<file path="src/rtl/cam_pkg.sv">
// Shared sizing and types for the CAM block: default geometry and the data/index/match types.
package cam_pkg;

  localparam int CAM_WIDTH_LOG2 = 5;
  localparam int CAM_SIZE_LOG2  = 5;
  localparam int DATA_W         = 2**CAM_WIDTH_LOG2;
  localparam int ENTRIES        = 2**CAM_SIZE_LOG2;

  typedef logic [DATA_W-1:0]        cam_data_t;
  typedef logic [CAM_SIZE_LOG2-1:0] cam_idx_t;
  typedef logic [ENTRIES-1:0]       cam_match_t;

endpackage

</file>
<file path="src/rtl/cam_if.sv">
// Request/response bundle between a CAM client (master) and the CAM itself (slave).
interface cam_if
  import cam_pkg::*;
#(
  parameter int ARRAY_WIDTH_LOG2 = CAM_WIDTH_LOG2,
  parameter int ARRAY_SIZE_LOG2  = CAM_SIZE_LOG2
) ();

  localparam int DW = 2**ARRAY_WIDTH_LOG2;
  localparam int SZ = ARRAY_SIZE_LOG2;

  logic          read_i;
  logic [SZ-1:0] read_index_i;
  logic          write_i;
  logic [SZ-1:0] write_index_i;
  logic [DW-1:0] write_data_i;
  logic          search_i;
  logic [DW-1:0] search_data_i;
  logic          read_valid_o;
  logic [DW-1:0] read_value_o;
  logic          search_valid_o;
  logic [SZ-1:0] search_index_o;

  modport master (
    output read_i, read_index_i,
    output write_i, write_index_i, write_data_i,
    output search_i, search_data_i,
    input  read_valid_o, read_value_o,
    input  search_valid_o, search_index_o
  );

  modport slave (
    input  read_i, read_index_i,
    input  write_i, write_index_i, write_data_i,
    input  search_i, search_data_i,
    output read_valid_o, read_value_o,
    output search_valid_o, search_index_o
  );

endinterface

</file>
<file path="src/rtl/cam_priority_enc.sv">
// Lowest-index-first priority encoder over the per-entry match vector; purely combinational.
module cam_priority_enc
  import cam_pkg::*;
#(
  parameter int ENTRIES_P = ENTRIES,
  parameter int IDX_W     = $clog2(ENTRIES_P)
) (
  input  logic [ENTRIES_P-1:0] match_i,
  output logic                 any_o,
  output logic [IDX_W-1:0]     idx_o
);

  // Scan from the top down so the last assignment made is the lowest set bit.
  always_comb begin
    any_o = |match_i;
    idx_o = '0;
    for (int k = ENTRIES_P - 1; k >= 0; k--) begin
      if (match_i[k]) begin
        idx_o = IDX_W'(k);
      end
    end
  end

endmodule

</file>
<file path="src/rtl/cam_array.sv">
// Content-addressable memory with read-by-index, write-by-index and search-by-value, 1-cycle registered results.
module cam_array
  import cam_pkg::*;
#(
  parameter int ARRAY_WIDTH_LOG2 = CAM_WIDTH_LOG2,
  parameter int ARRAY_SIZE_LOG2  = CAM_SIZE_LOG2
) (
  input  logic clk,
  input  logic reset,
  cam_if.slave bus
);

  localparam int DW  = 2**ARRAY_WIDTH_LOG2;
  localparam int ENT = 2**ARRAY_SIZE_LOG2;
  localparam int SZ  = ARRAY_SIZE_LOG2;

  typedef logic [DW-1:0] data_t;
  typedef logic [SZ-1:0] idx_t;

  data_t          mem [ENT];
  logic [ENT-1:0] valid;
  logic [ENT-1:0] match;
  logic           hit_any;
  idx_t           hit_idx;
  logic           read_hit;

  assign read_hit = bus.read_i && valid[bus.read_index_i];

  // Match against the pre-write state; the write lands at the same edge the result is captured.
  always_comb begin
    match = '0;
    for (int k = 0; k < ENT; k++) begin
      match[k] = valid[k] && (mem[k] == bus.search_data_i);
    end
  end

  cam_priority_enc #(
    .ENTRIES_P (ENT),
    .IDX_W     (SZ)
  ) u_prio (
    .match_i (match),
    .any_o   (hit_any),
    .idx_o   (hit_idx)
  );

  always_ff @(posedge clk or negedge reset) begin
    if (!reset) begin
      valid <= '0;
      for (int k = 0; k < ENT; k++) begin
        mem[k] <= '0;
      end
    end else if (bus.write_i) begin
      mem[bus.write_index_i]   <= bus.write_data_i;
      valid[bus.write_index_i] <= 1'b1;
    end
  end

  // Outputs fall back to zero whenever the matching request was absent or missed.
  always_ff @(posedge clk or negedge reset) begin
    if (!reset) begin
      bus.read_valid_o   <= 1'b0;
      bus.read_value_o   <= '0;
      bus.search_valid_o <= 1'b0;
      bus.search_index_o <= '0;
    end else begin
      bus.read_valid_o   <= read_hit;
      bus.read_value_o   <= read_hit ? mem[bus.read_index_i] : '0;
      bus.search_valid_o <= bus.search_i && hit_any;
      bus.search_index_o <= (bus.search_i && hit_any) ? hit_idx : '0;
    end
  end

endmodule
</file>
<file path="src/flat_wrapper.sv">
// flat-port wrapper written by rule: the top's interface ports become plain ports
module cam_array_flat import cam_pkg::*;
#(
  parameter int ARRAY_WIDTH_LOG2 = CAM_WIDTH_LOG2,
  parameter int ARRAY_SIZE_LOG2  = CAM_SIZE_LOG2
)
  (clk, reset, bus_read_i, bus_read_index_i, bus_write_i, bus_write_index_i, bus_write_data_i, bus_search_i, bus_search_data_i, bus_read_valid_o, bus_read_value_o, bus_search_valid_o, bus_search_index_o);
  cam_if #(.ARRAY_WIDTH_LOG2(ARRAY_WIDTH_LOG2), .ARRAY_SIZE_LOG2(ARRAY_SIZE_LOG2)) bus_i ();
  input  logic clk;
  input  logic reset;
  input wire logic [$bits(bus_i.read_i)-1:0] bus_read_i;
  input wire logic [$bits(bus_i.read_index_i)-1:0] bus_read_index_i;
  input wire logic [$bits(bus_i.write_i)-1:0] bus_write_i;
  input wire logic [$bits(bus_i.write_index_i)-1:0] bus_write_index_i;
  input wire logic [$bits(bus_i.write_data_i)-1:0] bus_write_data_i;
  input wire logic [$bits(bus_i.search_i)-1:0] bus_search_i;
  input wire logic [$bits(bus_i.search_data_i)-1:0] bus_search_data_i;
  output wire logic [$bits(bus_i.read_valid_o)-1:0] bus_read_valid_o;
  output wire logic [$bits(bus_i.read_value_o)-1:0] bus_read_value_o;
  output wire logic [$bits(bus_i.search_valid_o)-1:0] bus_search_valid_o;
  output wire logic [$bits(bus_i.search_index_o)-1:0] bus_search_index_o;
  assign bus_i.read_i = bus_read_i;
  assign bus_i.read_index_i = bus_read_index_i;
  assign bus_i.write_i = bus_write_i;
  assign bus_i.write_index_i = bus_write_index_i;
  assign bus_i.write_data_i = bus_write_data_i;
  assign bus_i.search_i = bus_search_i;
  assign bus_i.search_data_i = bus_search_data_i;
  assign bus_read_valid_o = bus_i.read_valid_o;
  assign bus_read_value_o = bus_i.read_value_o;
  assign bus_search_valid_o = bus_i.search_valid_o;
  assign bus_search_index_o = bus_i.search_index_o;
  cam_array #(.ARRAY_WIDTH_LOG2(ARRAY_WIDTH_LOG2), .ARRAY_SIZE_LOG2(ARRAY_SIZE_LOG2)) u_core (.clk(clk), .reset(reset), .bus(bus_i));
endmodule
</file>
<file path="config.mk">
export PLATFORM = asap7
export DESIGN_NAME = cam_array_flat
export DESIGN_NICKNAME = d
export VERILOG_FILES = /design/src/rtl/cam_pkg.sv /design/src/rtl/cam_if.sv /design/src/rtl/cam_priority_enc.sv /design/src/rtl/cam_array.sv /design/src/flat_wrapper.sv
export SDC_FILE = /design/constraint.sdc
export NUM_CORES = 2
export LEC_CHECK = 0
export BUFFER_PORTS_ARGS = -buffer_cell BUFx2_ASAP7_75t_R
export CORE_UTILIZATION = 35
export CORNER = WC
export DETAILED_ROUTE_END_ITERATION = 12
export PLACE_DENSITY = 0.49
export SLEW_MARGIN = 20
export SYNTH_ARGS = -nofsm -noshare
export SYNTH_HDL_FRONTEND = slang
export SYNTH_HIERARCHICAL = 1
export SYNTH_MINIMUM_KEEP_SIZE = 0
export SYNTH_SLANG_ARGS = --single-unit
</file>
<file path="constraint.sdc">
# times in ps, capacitances in fF
create_clock -name clk -period 2240 [get_ports clk]
set_input_delay 112 -clock clk [delete_from_list [all_inputs] [get_ports clk]]
set_output_delay 112 -clock clk [all_outputs]
set_load 1 [all_outputs]
</file>
<file path="asap7_excerpts/config.mk">
# Some lines of asap7/config.mk
# The design's config.mk overrides what is set with ?=.
export DONT_USE_CELLS          = *x1p*_ASAP7* *xp*_ASAP7*
export DONT_USE_CELLS          += SDF* ICG*
export IO_PLACER_H             ?= M4
export IO_PLACER_V             ?= M5
export MIN_ROUTING_LAYER       ?= M2
export MIN_CLK_ROUTING_LAYER   ?= M4
export MAX_ROUTING_LAYER       ?= M7
</file>
<file path="asap7_excerpts/tech.lef">
# Some lines of asap7/lef/asap7_tech_1x_201209.lef
LAYER M1
  TYPE ROUTING ;
  DIRECTION VERTICAL ;
  PITCH 0.036 ;
  WIDTH 0.018 ;
END M1
LAYER M2
  TYPE ROUTING ;
  DIRECTION HORIZONTAL ;
  WIDTH 0.018 ;
  PITCH 0.045 0.036 ;
END M2
LAYER M3
  TYPE ROUTING ;
  DIRECTION VERTICAL ;
  PITCH 0.036 ;
  WIDTH 0.018 ;
END M3
LAYER M4
  TYPE ROUTING ;
  DIRECTION HORIZONTAL ;
  PITCH 0.048 ;
  WIDTH 0.024 ;
END M4
LAYER M5
  TYPE ROUTING ;
  DIRECTION VERTICAL ;
  PITCH 0.048 ;
  WIDTH 0.024 ;
END M5
LAYER M6
  TYPE ROUTING ;
  DIRECTION HORIZONTAL ;
  PITCH 0.064 ;
  WIDTH 0.032 ;
END M6
LAYER M7
  TYPE ROUTING ;
  DIRECTION VERTICAL ;
  PITCH 0.064 ;
  WIDTH 0.032 ;
  TYPE ROUTING ;
  DIRECTION VERTICAL ;
END M7
# Some lines of asap7/lef/asap7sc7p5t_28_R_1x_220121a.lef
SITE asap7sc7p5t
  CLASS CORE ;
  SIZE 0.054 BY 0.270 ;
END asap7sc7p5t
</file>
<file path="asap7_excerpts/setRC.tcl">
# Some lines of asap7/setRC.tcl
# kohm/um and fF/um, for estimates until the routed wires are extracted.
set_layer_rc -layer M2 -resistance 4.62311E-02 -capacitance 1.84542E-01
set_layer_rc -layer M3 -resistance 3.63251E-02 -capacitance 1.53955E-01
set_layer_rc -layer M4 -resistance 2.03083E-02 -capacitance 1.89434E-01
set_layer_rc -layer M5 -resistance 1.93005E-02 -capacitance 1.71593E-01
set_layer_rc -layer M6 -resistance 1.18619E-02 -capacitance 1.76146E-01
set_layer_rc -layer M7 -resistance 1.25311E-02 -capacitance 1.47030E-01
set_wire_rc -signal -resistance 3.23151E-02 -capacitance 1.73323E-01
set_wire_rc -clock -resistance 5.13971E-02 -capacitance 1.44549E-01
</file>
<file path="asap7_excerpts/cells.lib">
/* Excerpt of the cell library that the flow read, with its values unchanged. It holds, for a
   selection of cell families, the type with the most instances after synthesis. It also covers part
   of the worst setup path after synthesis. Some of that path's arcs have their delay table, with
   only the index points near the path's slews and loads. The other tables are samples, cut to their
   first index points. Units and nominal conditions, the same in each file, are given once. Other
   cells, attributes and tables are omitted. */
/* asap7/lib/NLDM/asap7sc7p5t_AO_RVT_SS_nldm_211120.lib.gz */
library (asap7sc7p5t_AO_RVT_SS_nldm_211120) {
  delay_model : table_lookup;
  capacitive_load_unit (1,ff);
  leakage_power_unit : "1pW";
  time_unit : "1ps";
  voltage_unit : "1V";
  nom_temperature : 100;
  nom_voltage : 0.63;
  operating_conditions (PVT_0P63V_100C) {
    process : 1;
    temperature : 100;
    voltage : 0.63;
  }
  lu_table_template (delay_template_7x7_x1) {
    variable_1 : input_net_transition;
    variable_2 : total_output_net_capacitance;
  }
  power_lut_template (power_template_7x7_x1) {
    variable_1 : input_transition_time;
    variable_2 : total_output_net_capacitance;
  }
  cell (AO21x1_ASAP7_75t_R) {
    area : 0.08748;
    leakage_power () {
      value : 1595.57;
    }
    pin (Y) {
      direction : output;
      function : "(A1 * A2) + (B)";
      internal_power () {
        related_pin : "B";
        when : "(!A1 * !A2)";
        rise_power (power_template_7x7_x1) {
          index_1 ("5, 10, 20");
          index_2 ("0.72, 1.44, 2.88");
          values ( \
            "0.0825674, 0.085276, 0.087346", \
            "0.0801757, 0.0829891, 0.0852547", \
            "0.0757783, 0.0782676, 0.0810863" \
          );
        }
      }
    }
    pin (A1) {
      direction : input;
      capacitance : 0.514506;
    }
    pin (A2) {
      direction : input;
      capacitance : 0.528252;
    }
    pin (B) {
      direction : input;
      capacitance : 0.529141;
    }
  }
  cell (AOI211x1_ASAP7_75t_R) {
    area : 0.17496;
    pin (Y) {
      direction : output;
      function : "(!A1 * !B * !C) + (!A2 * !B * !C)";
      timing () {
        related_pin : "A2";
        timing_sense : negative_unate;
        timing_type : combinational;
        cell_fall (delay_template_7x7_x1) {
          index_1 ("10, 20");
          index_2 ("0.72, 1.44, 2.88");
          values ( \
            "22.1795, 28.7301, 41.5205", \
            "25.3933, 31.9977, 44.7883" \
          );
        }
      }
    }
    pin (A1) {
      direction : input;
      capacitance : 0.760731;
    }
    pin (A2) {
      direction : input;
      capacitance : 0.842862;
    }
    pin (B) {
      direction : input;
      capacitance : 0.820116;
    }
    pin (C) {
      direction : input;
      capacitance : 0.904409;
    }
  }
}
/* asap7/lib/NLDM/asap7sc7p5t_INVBUF_RVT_SS_nldm_220122.lib.gz */
library (asap7sc7p5t_INVBUF_RVT_SS_nldm_211120) {
  lu_table_template (delay_template_7x7_x1) {
    variable_1 : input_net_transition;
    variable_2 : total_output_net_capacitance;
  }
  cell (BUFx2_ASAP7_75t_R) {
    area : 0.0729;
    leakage_power () {
      value : 1885.9;
    }
    pin (Y) {
      direction : output;
      function : "A";
      timing () {
        related_pin : "A";
        timing_sense : positive_unate;
        timing_type : combinational;
        cell_rise (delay_template_7x7_x1) {
          index_1 ("5, 10, 20");
          index_2 ("5.76, 11.52");
          values ( \
            "39.3654, 58.0474", \
            "41.1868, 59.9505", \
            "44.8399, 63.53" \
          );
        }
      }
    }
    pin (A) {
      direction : input;
      capacitance : 0.5065;
    }
  }
}
/* asap7/lib/NLDM/asap7sc7p5t_OA_RVT_SS_nldm_211120.lib.gz */
library (asap7sc7p5t_OA_RVT_SS_nldm_211120) {
  lu_table_template (delay_template_7x7_x1) {
    variable_1 : input_net_transition;
    variable_2 : total_output_net_capacitance;
  }
  cell (OA211x2_ASAP7_75t_R) {
    area : 0.11664;
    pin (Y) {
      direction : output;
      function : "(A1 * B * C) + (A2 * B * C)";
      timing () {
        related_pin : "A2";
        timing_sense : positive_unate;
        timing_type : combinational;
        cell_rise (delay_template_7x7_x1) {
          index_1 ("20, 40");
          index_2 ("1.44, 2.88, 5.76");
          values ( \
            "41.541, 48.0157, 58.9054", \
            "47.8231, 54.2805, 65.1626" \
          );
        }
      }
    }
    pin (A1) {
      direction : input;
      capacitance : 0.452518;
    }
    pin (A2) {
      direction : input;
      capacitance : 0.481403;
    }
    pin (B) {
      direction : input;
      capacitance : 0.364942;
    }
    pin (C) {
      direction : input;
      capacitance : 0.375156;
    }
  }
}
/* asap7/lib/NLDM/asap7sc7p5t_SEQ_RVT_SS_nldm_220123.lib */
library (asap7sc7p5t_SEQ_RVT_SS_nldm_220123) {
  power_lut_template (passive_power_template_7x1) {
    variable_1 : input_transition_time;
  }
  cell (DFFASRHQNx1_ASAP7_75t_R) {
    area : 0.37908;
    leakage_power () {
      value : 4004.39;
    }
    pin (QN) {
      direction : output;
      function : "IQN";
    }
    pin (CLK) {
      direction : input;
      capacitance : 0.433982;
      internal_power () {
        when : "(!D * !RESETN * !SETN * !QN)";
        rise_power (passive_power_template_7x1) {
          index_1 ("5, 10");
          values ( \
            "0.212268, 0.210696" \
          );
        }
      }
    }
    pin (D) {
      direction : input;
      capacitance : 0.527811;
    }
    pin (RESETN) {
      direction : input;
      capacitance : 0.704025;
    }
    pin (SETN) {
      direction : input;
      capacitance : 1.02641;
    }
    ff (IQN,IQNN) {
      clear : "!SETN";
      clocked_on : "CLK";
      next_state : "!D";
      preset : "!RESETN";
    }
  }
}
/* asap7/lib/NLDM/asap7sc7p5t_SIMPLE_RVT_SS_nldm_211120.lib.gz */
library (asap7sc7p5t_SIMPLE_RVT_SS_nldm_211120) {
  lu_table_template (delay_template_7x7_x1) {
    variable_1 : input_net_transition;
    variable_2 : total_output_net_capacitance;
  }
  cell (AND5x1_ASAP7_75t_R) {
    area : 0.11664;
    pin (Y) {
      direction : output;
      function : "(A * B * C * D * E)";
      timing () {
        related_pin : "E";
        timing_sense : positive_unate;
        timing_type : combinational;
        cell_rise (delay_template_7x7_x1) {
          index_1 ("5, 10, 20");
          index_2 ("5.76, 11.52, 23.04");
          values ( \
            "91.6368, 129.437, 203.355", \
            "92.8957, 130.662, 204.585", \
            "94.8604, 132.645, 206.566" \
          );
        }
      }
    }
    pin (A) {
      direction : input;
      capacitance : 0.481024;
    }
    pin (B) {
      direction : input;
      capacitance : 0.433086;
    }
    pin (C) {
      direction : input;
      capacitance : 0.431762;
    }
    pin (D) {
      direction : input;
      capacitance : 0.431474;
    }
    pin (E) {
      direction : input;
      capacitance : 0.469494;
    }
  }
  cell (NOR2x1_ASAP7_75t_R) {
    area : 0.08748;
    leakage_power () {
      value : 1352.53;
    }
    pin (Y) {
      direction : output;
      function : "(!A * !B)";
      timing () {
        related_pin : "A";
        timing_sense : negative_unate;
        timing_type : combinational;
        cell_rise (delay_template_7x7_x1) {
          index_1 ("20, 40, 80");
          index_2 ("0.72, 1.44");
          values ( \
            "18.4022, 23.1218", \
            "22.2957, 27.9085", \
            "26.8562, 33.9783" \
          );
        }
      }
    }
    pin (A) {
      direction : input;
      capacitance : 0.940205;
    }
    pin (B) {
      direction : input;
      capacitance : 0.955654;
    }
  }
  cell (OR5x1_ASAP7_75t_R) {
    area : 0.11664;
    pin (Y) {
      direction : output;
      function : "(A) + (B) + (C) + (D) + (E)";
      timing () {
        related_pin : "A";
        timing_sense : positive_unate;
        timing_type : combinational;
        cell_fall (delay_template_7x7_x1) {
          index_1 ("10, 20, 40");
          index_2 ("0.72, 1.44, 2.88");
          values ( \
            "59.2486, 66.3251, 77.5242", \
            "60.8099, 67.8923, 79.1047", \
            "65.0015, 72.0665, 83.26" \
          );
        }
      }
    }
    pin (A) {
      direction : input;
      capacitance : 0.483058;
    }
    pin (B) {
      direction : input;
      capacitance : 0.434739;
    }
    pin (C) {
      direction : input;
      capacitance : 0.433194;
    }
    pin (D) {
      direction : input;
      capacitance : 0.434474;
    }
    pin (E) {
      direction : input;
      capacitance : 0.47167;
    }
  }
}
</file>
Yosys cells after proc, flatten, opt, wreduce, memory -nomap -nowiden
Index checks and enable logic that the tools add are counted.
W data, S select, Z words.
{"block": "op_classes", "order_cmp": 6, "eq_ne": 32, "mux": 44, "bitwise": 3, "reduce_logical": 37}
{"operator": "$bwmux W1024", "n": 1}
{"operator": "$eq A32 B32 Y1", "n": 32}
{"operator": "$mux W5", "n": 33}
{"operator": "$bmux W32 S5", "n": 1}
{"operator": "$demux W32 S5", "n": 1}
{"operator": "$mux W32", "n": 4}
{"operator": "$logic_and A1 B1 Y1", "n": 36}
{"operator": "$or A32 B32 Y32", "n": 1}
{"operator": "$reduce_or A32 Y1", "n": 1}
{"operator": "$ge A6 B6 Y1 const B", "n": 2}
{"operator": "$lt A5 B6 Y1 const B", "n": 2}
{"operator": "$not A5 Y6", "n": 2}
{"operator": "$lt A6 B1 Y1 const B", "n": 1}
{"operator": "$bmux W1 S5", "n": 1}
{"operator": "$demux W1 S5", "n": 1}
{"operator": "$ge A5 B1 Y1 const B", "n": 1}
{"operator": "$mux W1", "n": 2}
{"block": "word_totals", "reg_bits": 1095, "in_bits": 79, "wordCells": 159}

Depth between registers and ports, before layout
{"block": "depth", "depth_word": 35, "depth_mapped": 18}

Modules after synthesis
Netlist, hierarchy kept.
{"module": "cam_array", "instances": 1, "cells_each": 7190, "area_each_um2": 1007.959}
{"module": "cam_priority_enc", "instances": 1, "cells_each": 77, "area_each_um2": 6.751}

Worst setup path after synthesis
No wires, ideal clock.
{"block": "synth_path", "kind": "input port to flip-flop", "from": "input bus_search_data_i[16]", "to": "register u_core/bus.search_index_o[1] (netlist name)", "setup_time_ps": 35.5, "arrival_ps": 778.7, "required_time_ps": 2204.5, "path_slack_ps": 1425.8, "cell_stages": 17, "n_path_buf": 2, "cell_sequence": "BUFx2 XNOR2x2 OR4x1 OR5x1 OR4x1 NOR2x1 AND5x1 OR2x2 AO21x1 AO21x1 AO21x1 AOI211x1 OR3x1 AOI211x1 OA211x2 BUFx6f AND3x1"}
{"block": "synth_via", "word_cells_on_any_way": 99, "classes_between": "eq/ne (32); mux (33); reduce/logical (34)"}
{"element": "start: declaration", "line_no": "flat_wrapper.sv:17", "rtl": "input wire logic [$bits(bus_i.search_data_i)-1:0] bus_search_data_i;"}
{"element": "$eq A32 B32 Y1", "line_no": "cam_array.sv:33", "rtl": "match[k] = valid[k] && (mem[k] == bus.search_data_i);"}
{"element": "$logic_and A1 B1 Y1", "line_no": "cam_array.sv:33"}
{"element": "via u_core.match[30]", "line_no": "cam_array.sv:22", "rtl": "logic [ENT-1:0] match;"}
{"element": "$mux W5 (31 in series)", "line_no": "cam_priority_enc.sv:18", "rtl": "if (match_i[k]) begin"}
{"element": "via u_core.hit_idx[1]", "line_no": "cam_array.sv:24", "rtl": "idx_t hit_idx;"}
{"element": "$mux W5", "line_no": "cam_array.sv:69", "rtl": "bus.search_index_o <= (bus.search_i && hit_any) ? hit_idx : '0;"}
The timed path passes the listed nets, and every way through them passes these cells.
A chain may end at the register's enable or synchronous reset.

Final worst setup path
{"block": "layout_path", "from": "input bus_search_data_i[18]", "to": "register u_core/bus.search_index_o[0] (netlist name)"}
{"block": "layout_via", "word_cells_on_any_way": 99, "classes_between": "eq/ne (32); mux (33); reduce/logical (34)"}
{"element": "$eq A32 B32 Y1", "line_no": "cam_array.sv:33"}
{"element": "$logic_and A1 B1 Y1", "line_no": "cam_array.sv:33"}
{"element": "via u_core.match[29]", "line_no": "cam_array.sv:22"}
{"element": "$mux W5 (30 in series)", "line_no": "cam_priority_enc.sv:18"}
{"element": "via u_core.hit_idx[0]", "line_no": "cam_array.sv:24"}
{"element": "$mux W5", "line_no": "cam_array.sv:69"}
The timed path passes the listed nets, and every way through them passes these cells.

The excerpt's cells in the synthesized netlist
{"cell_type": "AO21x1", "n": 1547, "area_um2": 135.332}
{"cell_type": "NOR2x1", "n": 1096, "area_um2": 95.878}
{"cell_type": "DFFASRHQNx1", "n": 1095, "area_um2": 415.093}
{"cell_type": "BUFx2", "n": 672, "area_um2": 48.989}
{"cell_type": "OA211x2", "n": 144, "area_um2": 16.796}
{"cell_type": "OR5x1", "n": 64, "area_um2": 7.465}
{"cell_type": "AND5x1", "n": 19, "area_um2": 2.216}
{"cell_type": "AOI211x1", "n": 2, "area_um2": 0.350}
{"cell_type": "types not in the excerpt (28)", "n": 2628, "area_um2": 292.591}
{"cell_type": "total", "n": 7267, "area_um2": 1014.710}

Slew, load and delay along the worst setup path after synthesis
No wires, ideal clock.
{"block": "synth_path_start", "kind": "input port to flip-flop", "input_arrival_ps": 112.0}
{"cell_type": "BUFx2", "pins": "A to Y", "edge_in_out": "rise to rise", "input_transition_ps": 0.0, "fanout": 10, "load_fF": 7.16, "cell_delay_ps": 42.1}
{"cell_type": "XNOR2x2", "pins": "B to Y", "edge_in_out": "rise to fall", "input_transition_ps": 56.1, "fanout": 1, "load_fF": 0.51, "cell_delay_ps": 60.8}
{"cell_type": "OR4x1", "pins": "C to Y", "edge_in_out": "fall to fall", "input_transition_ps": 14.9, "fanout": 1, "load_fF": 0.48, "cell_delay_ps": 55.6}
{"cell_type": "OR5x1", "pins": "A to Y", "edge_in_out": "fall to fall", "input_transition_ps": 19.9, "fanout": 1, "load_fF": 0.52, "cell_delay_ps": 58.9}
{"cell_type": "OR4x1", "pins": "D to Y", "edge_in_out": "fall to fall", "input_transition_ps": 24.0, "fanout": 1, "load_fF": 0.94, "cell_delay_ps": 62.3}
{"cell_type": "NOR2x1", "pins": "A to Y", "edge_in_out": "fall to rise", "input_transition_ps": 24.8, "fanout": 1, "load_fF": 0.47, "cell_delay_ps": 17.6}
{"cell_type": "AND5x1", "pins": "E to Y", "edge_in_out": "rise to rise", "input_transition_ps": 18.3, "fanout": 2, "load_fF": 1.07, "cell_delay_ps": 63.7}
{"cell_type": "OR2x2", "pins": "B to Y", "edge_in_out": "rise to rise", "input_transition_ps": 30.2, "fanout": 2, "load_fF": 1.03, "cell_delay_ps": 32.9}
{"cell_type": "AO21x1", "pins": "A2 to Y", "edge_in_out": "rise to rise", "input_transition_ps": 14.8, "fanout": 1, "load_fF": 0.53, "cell_delay_ps": 26.1}
{"cell_type": "AO21x1", "pins": "A2 to Y", "edge_in_out": "rise to rise", "input_transition_ps": 14.8, "fanout": 1, "load_fF": 0.53, "cell_delay_ps": 26.1}
{"cell_type": "AO21x1", "pins": "A2 to Y", "edge_in_out": "rise to rise", "input_transition_ps": 14.8, "fanout": 1, "load_fF": 0.83, "cell_delay_ps": 28.3}
{"cell_type": "AOI211x1", "pins": "A2 to Y", "edge_in_out": "rise to fall", "input_transition_ps": 18.9, "fanout": 1, "load_fF": 0.51, "cell_delay_ps": 23.1}
{"cell_type": "OR3x1", "pins": "C to Y", "edge_in_out": "fall to fall", "input_transition_ps": 28.2, "fanout": 1, "load_fF": 0.84, "cell_delay_ps": 48.7}
{"cell_type": "AOI211x1", "pins": "A2 to Y", "edge_in_out": "fall to rise", "input_transition_ps": 20.1, "fanout": 1, "load_fF": 0.48, "cell_delay_ps": 20.9}
{"cell_type": "OA211x2", "pins": "A2 to Y", "edge_in_out": "rise to rise", "input_transition_ps": 29.3, "fanout": 1, "load_fF": 1.12, "cell_delay_ps": 43.0}
{"cell_type": "BUFx6f", "pins": "A to Y", "edge_in_out": "rise to rise", "input_transition_ps": 20.4, "fanout": 1, "load_fF": 0.51, "cell_delay_ps": 23.1}
{"cell_type": "AND3x1", "pins": "C to Y", "edge_in_out": "rise to rise", "input_transition_ps": 8.0, "fanout": 1, "load_fF": 0.53, "cell_delay_ps": 33.3}
{"block": "synth_path_end", "arrival_ps": 778.7, "required_time_ps": 2204.5, "path_slack_ps": 1425.8}

==> summary.md <==
| Metric | Value |
|---|---|
| First-pass GRT wire length | `56.52 mm` |
| Type of origin of the critical path | `primary input` |
| Worst Setup EP | `u_core/bus.search_index_o[0]$_DFF_PN0_` |
| Worst R2R Path Depth | `15` |
| Most frequent cell after synthesis | `AO21x1` |
| DR vias | `83,591` |
| Layout Area Growth over Synthesis | `8.663%` |
| CTS buffer count | `71` |
| Routed vias/inst | `9.595` |
| Routed wire per std cell | `5.052 um` |
| Grt ovf | `0` |
| Max-cap viol count | `0` |
| Count of buffers from port buffering | `117` |
| Final setup fails | `0` |
| Worst-path clk slew | `22 ps` |
| Worst Path Arrival | `1063 ps` |
| Inst Count DP | `8,545` |
| Max VDD drop | `1135 uV` |
| Hold crit path type | `in -> reg` |
| Yosys warning total | `34` |
| Max Freq | `1.042 GHz` |
| Number of synthesized register bits | `1,095` |
| Tot GR Track Use | `0.1621` |
| Grt peak-use layer | `M2` |
| DRC Markers | `0` |
| Sink Count | `1,095` |
| Ys async rst share | `1.000` |
| Iteration-0 DRC Markers | `2,486` |
| Worst EP required | `2343 ps` |
| Core ar. | `2890 um^2` |
| Final Max Slew Viols | `0` |
| R2R Setup Slk | `1407 ps` |
| Final Skew | `14.88 ps` |
| Initial Util | `0.3511` |
| Slew HR | `0.1544` |
| Post-synthesis sequential area ratio | `0.4091` |
| Hold Path Stages | `2` |
| Commonest cells post-synth | `AO21x1 (1,547), NOR2x1 (1,096), DFFASRHQNx1 (1,095)` |
| Hold Violations, Final | `0` |
| Synth Instances | `7,267` |
| Nets | `8,139` |
| Unique cell type count in the Yosys netlist | `36` |
| Die width | `55.84 um` |
| GR Util M4 | `0.06747` |
| Clock latency at the later pin of the worst-skew pair | `144 ps` |
| Largest area contributor in the netlist | `DFFASRHQNx1` |
| Post-DP HPWL | `30.84 mm` |
| FILL cells | `14,071` |
| Power Density | `1589 nW/um^2` |
| DIE HEIGHT | `55.84 um` |
| Final ANT Viol Nets | `0` |
| Clock buffer depth | `3` |
| Routability Congestion | `0.6602` |
| I/O Pins | `118` |
| FF-to-FF End | `u_core/bus.search_index_o[1]$_DFF_PN0_` |
| Synthesized area | `1015 um^2` |
| Pre-Repair DR Iteration Count | `6` |
| Setup TNS | `0 ps` |
| Status | `finished clean` |
| Number of global-route vias before repair | `64,128` |
| CTS H-tree lvls | `3` |
| CTS Root Buffer Type | `BUFx16f` |
| Final wirelength | `44.01 mm` |
| M2 Usage GRT | `0.3644` |
| Share of layout cells above drive strength 1 | `0.2134` |
| CP Capture Type | `flop` |
| RSZ-0062 raised after global routing | `false` |
| Die area | `3118 um^2` |
| Worst setup startpoint | `bus_search_data_i[18]` |
| P_leak | `9779 nW` |
| CTS tree | `built` |
| Most common flop cell mapped by yosys | `DFFASRHQNx1` |
| Row cnt | `199` |
| Slew @ Worst Pin | `270.6 ps` |
| Synthesized area per cell | `0.1396 um^2` |
| CP Max Fanout | `25` |
| RR Startpoint | `u_core/mem[52]$_DFFE_PN0P_` |
| Area share of the largest cell type after synthesis | `0.4091` |
| Largest net degree at the start of global routing | `96` |
| Kind of critical path | `in -> reg` |
| Min Clock Period, post-route | `959.9 ps` |
| N_diodes | `0` |
| M3 GRT Util | `0.3301` |
| Largest cells by area after synthesis | `DFFASRHQNx1 (41%), AO21x1 (13%), NOR2x1 (9.4%)` |
| Non-filler instance count after layout | `8,712` |
| Fin crit share | `0.4285` |
[final cells by class]
class / count / area (um^2) / area share
clock buffers: 97 / 36.13 / 0.03277
clock inverters: 29 / 3.397 / 0.003081
inverters: 349 / 15.43 / 0.01399
multi-input cells: 5100 / 529.7 / 0.4804
flip-flops and latches: 1095 / 415.1 / 0.3765
well taps: 599 / 17.47 / 0.01584
tie cells: 1095 / 47.90 / 0.04344
repair buffers: 348 / 37.47 / 0.03398
[what timing repair did]
item,4_1_cts,5_1_grt
gates resized for setup,0,0
setup buffers,0,0
hold buffers,5,0
hold endpoints to repair,48,0
[kinds of logic (layout without fill, tap and decap cells)]
logic type / after synthesis / in the layout / share of synthesized area
AOI/OAI and AO/OA: 2496 / 2496 / 0.2558
DFF: 1095 / 1095 / 0.4091
buffers and inverters: 1071 / 823 / 0.06883
and+or+nand+nor: 2095 / 2095 / 0.1858
xor gates and xnor gates: 509 / 509 / 0.08045
other: 1 / 1095 / 0.00004311
[report_power, final]
group	total, mW	switching [mW]	internal (mW)
logic	0.552	0.236	0.310
clock network	0.478	0.186	0.291
registers	0.721	0.164	0.554
total	1.75	0.586	1.16
[worst min path at each step]
stage	start	to	slack [ps]
4_1_cts	bus_write_data_i[6]	u_core/mem[70]$_DFFE_PN0P_	8
2_1_floorplan	reset	u_core/bus.read_valid_o$_DFF_PN0_	84
5_1_grt	reset	u_core/mem[710]$_DFFE_PN0P_	18
6_report	bus_write_data_i[6]	u_core/mem[486]$_DFFE_PN0P_	31
3_3_place_gp	u_core/valid[0]$_DFFE_PN0P_	u_core/valid[0]$_DFFE_PN0P_	96
3_5_place_dp	u_core/valid[0]$_DFFE_PN0P_	u_core/valid[0]$_DFFE_PN0P_	97
[critical path, stage by stage]
cell	delay [ps]
BUFx3	80
BUFx2	145
INVx1	90
AO22x1	63
OR4x1	59
OR4x1	53
OR4x1	65
NOR2x1	41
AO21x1	37
AO21x1	28
AO21x1	33
AO21x1	47
AOI21x1	24
OR5x1	75
AOI221x1	23
AND3x1	41
[placed cells by master (no fill, tap or decap), types with 75 or more instances in the layout]
master,netlist,final
OA211x2,144,144
BUFx24,0,75
TIEHIx1,1,1095
BUFx2,672,154
DFFASRHQNx1,1095,1095
OR4x1,162,162
NAND2x1,113,113
AO21x1,1547,1547
OAI22x1,138,138
NOR2x1,1096,1096
XNOR2x2,378,378
AO22x1,272,272
OA21x2,93,93
BUFx3,30,80
AO221x1,125,125
INVx1,348,341
XOR2x2,131,131
AND2x2,451,451
[registers in the layout, indices dropped and copies added (netlist names)]
name / flops
u_core/bus.read_valid_o: 1
u_core/bus.read_value_o: 32
u_core/bus.search_index_o: 5
u_core/bus.search_valid_o: 1
u_core/mem: 1024
u_core/valid: 32
[per-stage QoR]
| step | area (um^2) | hold slack, ps | total power [mW] | setup slack (ps) | util |
|---|---|---|---|---|---|
| after floorplan | 1063 | 83.75 | 1.119 | 1426 | - |
| after global placement | 1052 | 95.95 | 1.257 | 1172 | 0.3642 |
| after detailed placement | 1054 | 96.51 | 1.259 | 1180 | 0.3646 |
| after CTS | 1094 | 8.071 | 1.732 | 1337 | 0.3784 |
| after global routing | 1103 | 18.06 | 1.782 | 1298 | 0.3816 |
| final | 1103 | 31.25 | 1.752 | 1280 | 0.3816 |
[layer usage]
layer	part of all wire	wire [um]
M7	0.00091	40
M6	0.00089	39
M5	0.031	1353
M4	0.14	6010
M3	0.48	21250
M2	0.35	15320
No activity file was read; power rests on OpenSTA's default activity.
